==> config.mk <==
export PLATFORM = ihp-sg13g2
export DESIGN_NAME = uart_result_arbiter
export DESIGN_NICKNAME = d
export VERILOG_FILES = /design/src/rtl/uart_result_arbiter.sv
export SDC_FILE = /design/constraint.sdc
export NUM_CORES = 1
export LEC_CHECK = 0
export BUFFER_PORTS_ARGS = -buffer_cell sg13g2_buf_1
export CAP_MARGIN = 10
export CORE_MARGIN = 18
export CORE_UTILIZATION = 40
export DETAILED_ROUTE_END_ITERATION = 12
export GPL_TIMING_DRIVEN = 0
export PLACE_DENSITY = 0.72
export SLEW_MARGIN = 20
export SYNTH_ARGS = -nofsm -noshare
export SYNTH_HDL_FRONTEND = slang
export SYNTH_SLANG_ARGS = --single-unit
==> constraint.sdc <==
create_clock -name clock -period 3.2 [get_ports clock]
set_input_delay 0.48 -clock clock [delete_from_list [all_inputs] [get_ports clock]]
set_output_delay 0.48 -clock clock [all_outputs]
set_load 0.005 [all_outputs]
==> src/rtl/uart_result_arbiter.sv <==
// uart_result_arbiter: round-robin sharing of one UART_TX between 16-bit result producers.
// Define UART_ARB_TAG_EN to prefix each word with a tag byte {4'hA, 2'b00, grant_id}.
module uart_result_arbiter #(
    parameter int NUM_REQ       = 4,
    parameter int START_TIMEOUT = 15
) (
    input  logic                   clock,
    input  logic                   reset,
    input  logic                   ena,
    input  logic [NUM_REQ-1:0]     req,
    input  logic [16*NUM_REQ-1:0]  word_in,
    output logic [NUM_REQ-1:0]     ack,
    output logic                   uart_start,
    output logic [7:0]             uart_data,
    input  logic                   uart_busy,
    output logic [1:0]             grant_id,
    output logic                   active,
    output logic                   done,
    output logic                   timeout_err
);

    localparam logic [7:0] TIMEOUT   = 8'(START_TIMEOUT);
    localparam logic [1:0] LAST_INIT = 2'(NUM_REQ - 1);

`ifdef UART_ARB_TAG_EN
    typedef enum logic [2:0] {
        IDLE, SEND_TAG, WAIT_TAG, SEND_HI, WAIT_HI, SEND_LO, WAIT_LO
    } state_t;
    localparam state_t FIRST = SEND_TAG;
`else
    typedef enum logic [2:0] {
        IDLE, SEND_HI, WAIT_HI, SEND_LO, WAIT_LO
    } state_t;
    localparam state_t FIRST = SEND_HI;
`endif

    state_t               state_q, state_d;
    state_t               wait_nx;
    logic [7:0]           cnt_q, cnt_d, cnt_inc;
    logic [15:0]          word_q, word_d;
    logic [1:0]           grant_q, grant_d;
    logic [1:0]           last_q, last_d;
    logic [NUM_REQ-1:0]   ack_q, ack_d;
    logic                 done_q, done_d;
    logic                 to_q, to_d;
    logic                 is_send;

    logic [15:0]          words [NUM_REQ];
    logic [3:0]           req4;
    logic [1:0]           idx;
    logic [1:0]           pick;
    logic                 hit;

    always_comb begin
        for (int i = 0; i < NUM_REQ; i++) begin
            words[i] = word_in[16*i +: 16];
        end
    end

    // first requester above the previous grant, wrapping modulo NUM_REQ
    always_comb begin
        req4 = 4'(req);
        hit  = 1'b0;
        pick = '0;
        idx  = '0;
        for (int k = 1; k <= NUM_REQ; k++) begin
            idx = 2'((int'(last_q) + k) % NUM_REQ);
            if (!hit && req4[idx]) begin
                hit  = 1'b1;
                pick = idx;
            end
        end
    end

    always_comb begin
        state_d = state_q;
        cnt_d   = cnt_q;
        cnt_inc = cnt_q + 8'd1;
        word_d  = word_q;
        grant_d = grant_q;
        last_d  = last_q;
        ack_d   = '0;
        done_d  = 1'b0;
        to_d    = 1'b0;
        is_send = 1'b0;
        wait_nx = IDLE;
        case (state_q)
            IDLE: begin
                if (hit) begin
                    word_d  = words[pick];
                    grant_d = pick;
                    last_d  = pick;
                    ack_d   = NUM_REQ'(4'b0001 << pick);
                    cnt_d   = '0;
                    state_d = FIRST;
                end
            end
`ifdef UART_ARB_TAG_EN
            SEND_TAG: begin
                is_send = 1'b1;
                wait_nx = WAIT_TAG;
            end
            WAIT_TAG: begin
                if (!uart_busy) state_d = SEND_HI;
            end
`endif
            SEND_HI: begin
                is_send = 1'b1;
                wait_nx = WAIT_HI;
            end
            WAIT_HI: begin
                if (!uart_busy) state_d = SEND_LO;
            end
            SEND_LO: begin
                is_send = 1'b1;
                wait_nx = WAIT_LO;
            end
            WAIT_LO: begin
                if (!uart_busy) begin
                    done_d  = 1'b1;
                    state_d = IDLE;
                end
            end
            default: state_d = IDLE;
        endcase

        // busy seen while strobing is acceptance, even on the first cycle
        if (is_send) begin
            if (uart_busy) begin
                state_d = wait_nx;
                cnt_d   = '0;
            end else if (cnt_inc == TIMEOUT) begin
                state_d = IDLE;
                cnt_d   = '0;
                to_d    = 1'b1;
            end else begin
                cnt_d = cnt_inc;
            end
        end
    end

    always_ff @(posedge clock) begin
        if (reset) begin
            state_q <= IDLE;
            cnt_q   <= '0;
            word_q  <= '0;
            grant_q <= '0;
            last_q  <= LAST_INIT;
            ack_q   <= '0;
            done_q  <= 1'b0;
            to_q    <= 1'b0;
        end else if (ena) begin
            state_q <= state_d;
            cnt_q   <= cnt_d;
            word_q  <= word_d;
            grant_q <= grant_d;
            last_q  <= last_d;
            ack_q   <= ack_d;
            done_q  <= done_d;
            to_q    <= to_d;
        end
    end

    always_comb begin
        uart_data = 8'h00;
        case (state_q)
`ifdef UART_ARB_TAG_EN
            SEND_TAG, WAIT_TAG: uart_data = {4'hA, 2'b00, grant_q};
`endif
            SEND_HI, WAIT_HI: uart_data = word_q[15:8];
            SEND_LO, WAIT_LO: uart_data = word_q[7:0];
            default:          uart_data = 8'h00;
        endcase
    end

    // pulses freeze with the FSM and reappear once ena returns
    assign uart_start  = ena && is_send;
    assign ack         = ena ? ack_q : '0;
    assign done        = ena && done_q;
    assign timeout_err = ena && to_q;
    assign grant_id    = grant_q;
    assign active      = (state_q != IDLE);

endmodule

==> impl_metrics.toml, run 1 <==
[outcome]
outcome = "complete, no violations"

[layout]
final_cell_mix = "118 x buf_1, 38 x nand2_1, 37 x dfrbpq_1, 37 x tiehi"
nets = 545
syn_to_final_growth_pct = 26.67
final_area_um2 = 5661
fill_cells = 667
fin_cells = 474
final_common_cell = "buf_1"
antenna_cells = 0
drive_above_1_share_pct = 5.907

[global_route]
grt_max_degree = 9
gr-usage-metal2_pct = 20.15
use_metal3_pct = 13.64
grt_overflow = 0
grt_pass1_wl_mm = 18.24
antenna_found_initial = 0
first_global_vias = 2808
metal4_usage_pct = 0.1398
top_usage_layer = "Metal2"
grt_use_total_pct = 8.298

[yosys]
yosysSeqAreaShare_pct = 40.57
synth.top_cell.area_share_pct = 40.57
syn_avg_cell_area_um2 = 14.05
synth.distinct_cells = 30
yosys-top-cells-area = "dfrbpq_1 41%, a21oi_1 7.3%, o21ai_1 7.3%"
ys_ff_latch = 37
netlist_area_um2 = 4469
syn_inst = 318
synth_top_area_cell = "dfrbpq_1"
ys_warn_count = 1

[setup_path]
critPathMaxStageDelay_ns = 0.19
worstPathCellList = "buf_1, nand2b_1, a21o_1, buf_2, buf_1, and3_1, buf_4, buf_1, buf_8, buf_1, a21oi_1, a221oi_1"
critPathArrivalTime_ns = 1.98
crit_type = "input port to flip-flop"
cp.buffers_inverters = 7
crit_slowest_cell = "buf_1"
required_ns = 3.28
crit_fanout = 8
worst_path_most_repeated_cell = "buf_1"
worstSetupEndpointType = "flip-flop"
worstSetupStartpointType = "input port"
path_delay_family = "buffers and inverters"

[timing]
fmax_mhz = 527.4
drv_slew = 0
fin_setup_tns_ns = 0
setup_viol = 0
drv_fanout = 0
rsz0062_at_grt = "false"
fin_skew_ns = 0.005404
slew_headroom_pct = 86.15
holdWs_ns = 0.3014
fin_crit_ns = 1.896
finalCritPeriodShare_pct = 59.25
hold_viol = 0
max_slew.worst_pin.slew_ns = 0.3472

[clock_tree]
numCtsBuffers = 9
cts_setup_buffers = 0
cts-hold-fix-buffers = 0
h-tree-depth = 3
insertion_delay_ns = 0.23
tritoncts = "built"
cts_buffer_depth = 2
ctsRootBufferMaster = "buf_4"
clock-sinks = 37
cts_resized = 0
path_clk_slew_ns = 0.04

[detailed_routing]
drtIter0Drc = 169
ant_nets = 0
vias_per_cell = 5.846
wl_per_cell_um = 24.96
dr.pass1.iters = 4
finalWirelength_mm = 11.83
drc_errors = 0
vias = 2771

[power]
swShare_pct = 22.20
power_leakage_nw = 332.5
peakVddDrop_mv = 1.797
p_seq_share_pct = 61.8
comb_power_share_pct = 18.0
internal_power_mw = 0.8473
power.switching_mw = 0.2419
power_mw = 1.090
p_per_area_nw_per_um2 = 192.5
clkPwrFrac_pct = 20.2

[job]
maxCapViolations = 0

[placement]
post-dp-hpwl_mm = 9.784
placed_area_um2 = 5514
dp.cells = 462
gp_congestion = 0.5949
numPortBuffers = 88

[die]
die_x_um = 141.7
num_io_pins = 90
core_area_um2 = 10730
rows = 27
taps = 0
die-area_um2 = 20080
die_y_um = 141.7
start_util_pct = 41.65

[min_path]
holdCritPathClass = "flip-flop to flip-flop"
==> routing by layer <==
layer / routed length [um] / share of wire (%) / vias up
Metal1: - / - / 1453
Metal3: 5563 / 47 / 85
Metal4: 621 / 5.2 / 2
Metal2: 5636 / 48 / 1231
Metal5: 13 / 0.11 / -
==> cells in the mapped netlist <==
cell type and instances:
xor2_1 1, and3_1 3, a221oi_1 16, nor2b_1 4, a21oi_1 36, dfrbpq_1 37, buf_1 10, nor2b_2 1
a21o_1 1, buf_4 3, nand2b_1 6, buf_8 3, nor4_1 2, a22oi_1 25, inv_1 13, nand3b_1 2
or4_1 2, tiehi 1, o21ai_1 36, and4_1 1, nand2_1 38, nand3_1 8, nor2_1 10, nand4_1 6
and2_1 30, nor3_1 5, a21oi_2 1, buf_2 10, nor2_2 1, or2_1 6
==> cell families after synthesis <==
logic type                count (synthesis)  share of synthesized area (%)
xor gates and xnor gates                  1                         0.3249
other                                     1                         0.1624
buffers and inverters                    39                          7.797
DFF                                      37                          40.57
and+or+nand+nor                         125                          24.65
AOI/OAI and AO/OA                       115                          26.50
==> stage by stage <==
step / setup WS [ns] / util, %
floorplan: 1.845 / -
global placement: 1.559 / 50.04
detailed placement: 1.081 / 51.40
CTS: 1.324 / 52.77
global route: 1.181 / 52.77
finish: 1.304 / 52.77
==> final cells by class <==
cell class              count  area (um2)  share of cell area (%)
repair buffers            108       783.8                   13.85
plain buffers              26       277.6                   4.904
tie cells                  37       268.5                   4.744
clock buffers               9       130.6                   2.308
multi-input cells         241        2301                   40.64
inverters                  13       70.76                   1.250
clock inverters             3       16.33                  0.2885
flip-flops and latches     37        1813                   32.02
==> power by group through the flow <==
stage	sequential (mW)	clock (mW)	combinational, mW
after floorplan	0.677	0	0.121
after global placement	0.680	0	0.178
after detailed placement	0.681	0	0.194
after CTS	0.673	0.225	0.195
after global routing	0.675	0.245	0.221
final	0.673	0.221	0.196
==> path summary, 6_finish.rpt <==
check / start / endpoint / slack, ns / cells past startpoint
setup / recovery: req[3] / word_q[3] / 1.30 / 12
hold / removal: done_q / done_q / 0.30 / 2
setup reg to reg: last_q[0] / word_q[3] / 1.41 / 11
hold reg to reg: done_q / done_q / 0.30 / 2
==> flip-flops by register name, summed over array words and instances, names as in the netlist <==
register / count
state_q: 3
to_q: 1
done_q: 1
word_q: 16
ack_q: 4
last_q: 2
cnt_q: 8
grant_id: 2
==> tightest hold or removal path: stages, from the launching register on <==
cell,delay [ns]
dfrbpq_1,0.18
nand2_1,0.04
a21oi_1,0.05
(Power assumes the default switching activity.)
==> inputs of run 2 (changes only) <==
==> constraint.sdc (replaced) <==
create_clock -name clock -period 1.8 [get_ports clock]
set_input_delay 0.27 -clock clock [delete_from_list [all_inputs] [get_ports clock]]
set_output_delay 0.27 -clock clock [all_outputs]
set_load 0.005 [all_outputs]
==> run 2 against run 1 <==
  * Combinational power increased by 82%
  * Via count rose by 0.94%
  * Register-to-register slack worse by 1.2 ns
  * Sequential share of layout area down 0.21 points
  * Clock skew hardly changed
  * Worst setup slack lost 1.1 ns
  * Largest cell class unchanged
  * First-iteration DRC count is 15% higher
==> impl_metrics.toml, run 2 (synthesis gave the netlist of run 1 again) <==
[setup_path]
worstSetupStartpointType = "flip-flop"
worstSetupEndpointType = "flip-flop"
critPathArrivalTime_ns = 1.72
ff2ff_path_depth = 11
crit_type = "flip-flop to flip-flop"
crit_fanout = 8
r2r_setup_slack_ns = 0.17
required_ns = 1.89

[min_path]
holdPathStages = 3
holdCritPathClass = "input port to flip-flop"

[clock_tree]
numCtsBuffers = 9
path_clk_slew_ns = 0.04
clock-sinks = 37
cts-hold-fix-buffers = 0
ctsRootBufferMaster = "buf_4"
tritoncts = "built"
insertion_delay_ns = 0.23
h-tree-depth = 3
cts_buffer_depth = 2

[die]
core_area_um2 = 10730
die-area_um2 = 20080
num_io_pins = 90
taps = 0
die_x_um = 141.7
die_y_um = 141.7
start_util_pct = 41.65
rows = 27

[detailed_routing]
drtIter0Drc = 194
dr.pass1.iters = 4
wl_per_cell_um = 24.89
vias_per_cell = 5.851
ant_nets = 0
drc_errors = 0
metal3WireLength_mm = 5.581
metal4_length_um = 544
metal2Wirelength_mm = 5.771
vias = 2797
finalWirelength_mm = 11.90

[layout]
largest_register_ff_count = 16
largest-register = "word_q"
final_cell_mix = "117 x buf_1, 38 x nand2_1, 37 x dfrbpq_1, 37 x tiehi"
fill_cells = 666
syn_to_final_growth_pct = 27.53
fin_cells = 478
multi_input_area_um2 = 2301
largest_registers = "word_q (16), cnt_q (8), ack_q (4)"
nets = 549
final_common_cell = "buf_1"
drive_above_1_share_pct = 6.904
antenna_cells = 0
seqCellArea_um2 = 1813

[timing]
fmax_mhz = 612.7
slew_headroom_pct = 86.17
max_slew.worst_pin.slew_ns = 0.3467
fin_crit_ns = 1.632
drv_slew = 0
rsz0062_at_grt = "true"
finalCritPeriodShare_pct = 90.67
worst_slack_ns = 0.1679
drv_fanout = 0
hold_viol = 0
setup_viol = 0
fin_skew_ns = 0.005159

[placement]
gp_congestion = 0.5949
dp.cells = 462
numPortBuffers = 88
post-dp-hpwl_mm = 9.784
post-place-ws_ns = -0.1091

[power]
p_per_area_nw_per_um2 = 341.5
power_leakage_nw = 330.5
peakVddDrop_mv = 3.169

[global_route]
first_global_vias = 2808
grt_max_degree = 9
grt_overflow = 0
antenna_found_initial = 0
grt_use_total_pct = 8.298
grt_pass1_wl_mm = 18.24

[outcome]
outcome = "complete, no violations"

[job]
maxCapViolations = 0
[run 2: cell types whose count changed in the layout (fill, tap and decap cells not counted), sizes merged]
cell / before / now
buf: 143 / 147
[run 2: through the flow]
step                 TNS [ns]  hold slack [ns]  instance area (um2)  util, %  total power, mW
CTS                         0           0.2013                 5661    52.77            1.944
floorplan                   0           0.2716                 4730        -            1.417
global route        -0.001277           0.2048                 5699    53.12            2.035
finish                      0           0.2107                 5699    53.12            1.946
detailed placement    -0.7217           0.2935                 5514    51.40            1.556
global placement            0           0.2827                 5369    50.04            1.526
[run 2: worst max-delay path, cell delays in order, from the launching register on]
cell	delay, ns
dfrbpq_1	0.21
nand2b_1	0.09
a21o_1	0.10
buf_2	0.08
buf_1	0.15
and3_1	0.15
buf_4	0.09
buf_2	0.14
buf_8	0.10
buf_2	0.12
a21oi_1	0.09
a221oi_1	0.16
[run 2: cell type report]
type                    count  area share, %
multi-input cells         241          40.37
flip-flops and latches     37          31.81
repair buffers            112          14.42
plain buffers              26          4.871
tie cells                  37          4.712
clock buffers               9          2.292
inverters                  13          1.242
clock inverters             3         0.2865
[run 2: timing repair]
action / in CTS / in global routing
setup buffers: 0 / 4
setup endpoints to repair: 0 / 18
resized for setup: 0 / 4
[run 2: path summary, 6_finish.rpt]
check	startpoint	end
setup / recovery	last_q[0]	word_q[3]
hold / removal	word_in[49]	word_q[1]
setup reg to reg	last_q[0]	word_q[3]
hold reg to reg	done_q	done_q
[run 2: power breakdown]
group	switching, mW	internal [mW]	total, mW
Sequential	0.0220	1.17	1.20
Clock	0.205	0.188	0.394
Combinational	0.207	0.149	0.356
Total	0.434	1.51	1.95
[run 2: per-layer routing]
layer / share of wire [%] / global-route usage, % / up-vias
Metal5: 0 / 0 / -
Metal4: 4.6 / 0.1398 / 0
Metal3: 47 / 13.64 / 94
Metal2: 49 / 20.15 / 1246
Metal1: - / - / 1457
==> inputs of run 3 (changes only) <==
--- a/config.mk
+++ b/config.mk
@@ -5,13 +5,14 @@
 export SDC_FILE = /design/constraint.sdc
 export NUM_CORES = 1
 export LEC_CHECK = 0
+export ABC_AREA = 1
 export BUFFER_PORTS_ARGS = -buffer_cell sg13g2_buf_1
 export CAP_MARGIN = 10
 export CORE_MARGIN = 18
 export CORE_UTILIZATION = 40
 export DETAILED_ROUTE_END_ITERATION = 12
 export GPL_TIMING_DRIVEN = 0
-export PLACE_DENSITY = 0.72
+export PLACE_DENSITY = 0.71
 export SLEW_MARGIN = 20
 export SYNTH_ARGS = -nofsm -noshare
 export SYNTH_HDL_FRONTEND = slang
==> run 3 against run 2 <==
  * Non-clock buffer count is 9 lower
  * Via count rose by 2.5%
  * Synthesized area grew 6.3%
  * Design area increased by 6.9%
  * Wire length decreased by 3.5%
  * Worst setup slack lost 0.041 ns
  * Global-route usage decreased by 0.93 points
  * Sequential cell count unchanged
  * Final cell count increased by 14%
  * Sequential share of layout area down 2.0 points
  * Maximum frequency is 2.4% lower
  * Clock skew about the same
  * Critical endpoint is now word_q[15]
==> impl_metrics.toml, run 3 <==
[power]
p_per_area_nw_per_um2 = 400.9
power.switching_mw = 0.6926
power_leakage_nw = 354.3
swShare_pct = 28.35
peakVddDrop_mv = 5.273
internal_power_mw = 1.750
comb_power_share_pct = 34.2
p_seq_share_pct = 50.5
clkPwrFrac_pct = 15.3

[detailed_routing]
vias_per_cell = 5.282
drtIter0Drc = 137
metal3WireLength_mm = 5.179
top_layer = "Metal5"
metal4_length_um = 300
metal2Wirelength_mm = 5.944
finalWirelength_mm = 11.48
drc_errors = 0
wl_per_cell_um = 21.14
vias = 2868
dr.pass1.iters = 4
ant_nets = 0

[layout]
syn_to_final_growth_pct = 28.22
final_area_um2 = 6093
largest_registers = "word_q (16), cnt_q (8), ack_q (4)"
fill_cells = 722
drive_above_1_share_pct = 11.97
final_cell_mix = "105 x buf_1, 55 x nand3_1, 53 x nand2_1, 44 x inv_1, 38 x nor2_1"
fin_cells = 543
largest-register = "word_q"
antenna_cells = 0
largest_register_ff_count = 16
nets = 614
final_common_cell = "buf_1"

[clock_tree]
clock-sinks = 37
cts_buffer_depth = 2
ctsRootBufferMaster = "buf_4"
tritoncts = "built"
h-tree-depth = 3
path_clk_slew_ns = 0.04
numCtsBuffers = 9
insertion_delay_ns = 0.22

[yosys]
ys_warn_count = 1
syn_inst = 383
synth_flop_cell = "dfrbpq_1"
yosysSeqAreaShare_pct = 38.15
ys_top_cells_by_count = "55 x nand2_1, 55 x nand3_1, 41 x inv_1"
synth.distinct_cells = 26
yosys-top-cells-area = "dfrbpq_1 38%, nand3_1 11%, nand2_1 8.4%"
netlist_area_um2 = 4752
ys_ff_latch = 37
syn_avg_cell_area_um2 = 12.41
synth_top_area_cell = "dfrbpq_1"
synth.top_cell.area_share_pct = 38.15

[die]
die_y_um = 145.0
taps = 0
die-area_um2 = 21020
rows = 28
core_area_um2 = 11480
num_io_pins = 90
start_util_pct = 41.39
die_x_um = 145.0

[setup_path]
r2r-end = "word_q[15]"
required_ns = 1.90
worstSetupStartpointType = "flip-flop"
crit_fanout = 8
crit_type = "flip-flop to flip-flop"
timing.rr.start = "last_q[0]"
ff2ff_path_depth = 15
worstSetupEndpointType = "flip-flop"
r2r_setup_slack_ns = 0.13
critPathArrivalTime_ns = 1.77

[min_path]
whs_endpoint = "state_q[2]"
holdCritPathClass = "input port to flip-flop"
holdPathStages = 3
hold_start = "uart_busy"

[timing]
drv_fanout = 0
holdWs_ns = 0.2960
slew_headroom_pct = 82.17
setup_viol = 0
finalCritPeriodShare_pct = 92.95
fin_crit_ns = 1.673
worst_slack_ns = 0.1269
max_slew.worst_pin.slew_ns = 0.4471
hold_viol = 0
drv_slew = 0
rsz0062_at_grt = "true"
fin_skew_ns = 0.005001
fmax_mhz = 597.7

[global_route]
antenna_found_initial = 0
grt_pass1_wl_mm = 17.60
first_global_vias = 2832
grt_use_total_pct = 7.370
grt_overflow = 0
grt_max_degree = 9

[job]
maxCapViolations = 0

[placement]
dp.cells = 529
placed_area_um2 = 5812
numPortBuffers = 89
post-dp-hpwl_mm = 9.669
gp_congestion = 0.5704
post-place-ws_ns = -0.3868

[outcome]
outcome = "complete, no violations"
## run 3: cell types whose count changed in the layout (fill, tap and decap cells not counted), sizes merged, moves of 22 or more
cell,previous run,this run
nand3,8,55
a22oi,25,3
inv,16,45
and2,30,1
nor2,11,46
nor2b,5,32
nand2,38,72
## run 3: worst max-delay path by stage
stage | startpoint | to | slack, ns | cells after the start
after detailed placement | last_q[0] | word_q[1] | -0.39 | 15
after floorplan | last_q[0] | word_q[1] | 0.50 | 15
after global routing | last_q[0] | word_q[7] | -0.005 | 17
after CTS | last_q[0] | word_q[12] | 0.03 | 14
after global placement | req[2] | word_q[14] | 0.21 | 10
final | last_q[0] | word_q[15] | 0.13 | 15
## run 3: area by class of cell
cell class	instances	area (um2)	area share (%)
tie cells	37	268.5	4.407
flip-flops and latches	37	1814	29.78
repair buffers	112	916.3	15.04
multi-input cells	286	2535	41.60
clock inverters	3	16.33	0.2680
clock buffers	9	130.6	2.144
plain buffers	17	181.4	2.978
inverters	42	230.4	3.782
## run 3: power by group through the flow
stage                     Clock [mW]  Combinational [mW]  Sequential, mW
after global placement             0               0.689            1.24
after global routing           0.417               0.929            1.24
after floorplan                    0               0.505            1.24
after CTS                      0.383               0.795            1.23
final                          0.373               0.836            1.23
after detailed placement           0               0.756            1.25
## run 3: what timing repair did
action                                  in CTS  in global routing
endpoints found under the setup margin      24                 21
hold buffers                                 0                  0
pin swaps                                    1                  4
setup buffers                                1                  1
gates cloned                                 0                  0
resized for setup                           17                 15
## run 3: cell families (layout without fill, tap and decap cells)
family	Yosys count	count (layout)	synth area share [%]
and+or+nand+nor	227	227	40.74
buffers and inverters	59	183	8.668
AOI/OAI and AO/OA	57	57	11.68
DFF	37	37	38.15
xor gates and xnor gates	2	2	0.6109
other	1	37	0.1527
## run 3: layer usage
metal | track usage, % | up-vias
Metal5 | 0 | -
Metal4 | 0 | 6
Metal3 | 11.44 | 53
Metal2 | 18.98 | 1247
Metal1 | - | 1562
## run 3: through the flow
stage | total power [mW] | utilization [%] | setup TNS [ns]
5_1_grt | 2.585 | 53.07 | -0.005135
3_3_place_gp | 1.933 | 49.29 | 0
3_5_place_dp | 2.003 | 50.62 | -5.368
2_1_floorplan | 1.743 | - | 0
4_1_cts | 2.411 | 52.39 | 0
6_report | 2.443 | 53.07 | 0
## run 3: worst max-delay path, cell delays in order, from the launching register on
cell	delay (ns)
dfrbpq_2	0.20
buf_8	0.08
buf_4	0.10
nand2_1	0.05
nand2_2	0.07
nor2_2	0.11
nand4_1	0.16
nand3_1	0.08
buf_2	0.10
buf_4	0.12
buf_2	0.10
buf_4	0.12
nand3_1	0.09
nand3_1	0.07
nor2b_1	0.05
nor2_1	0.05
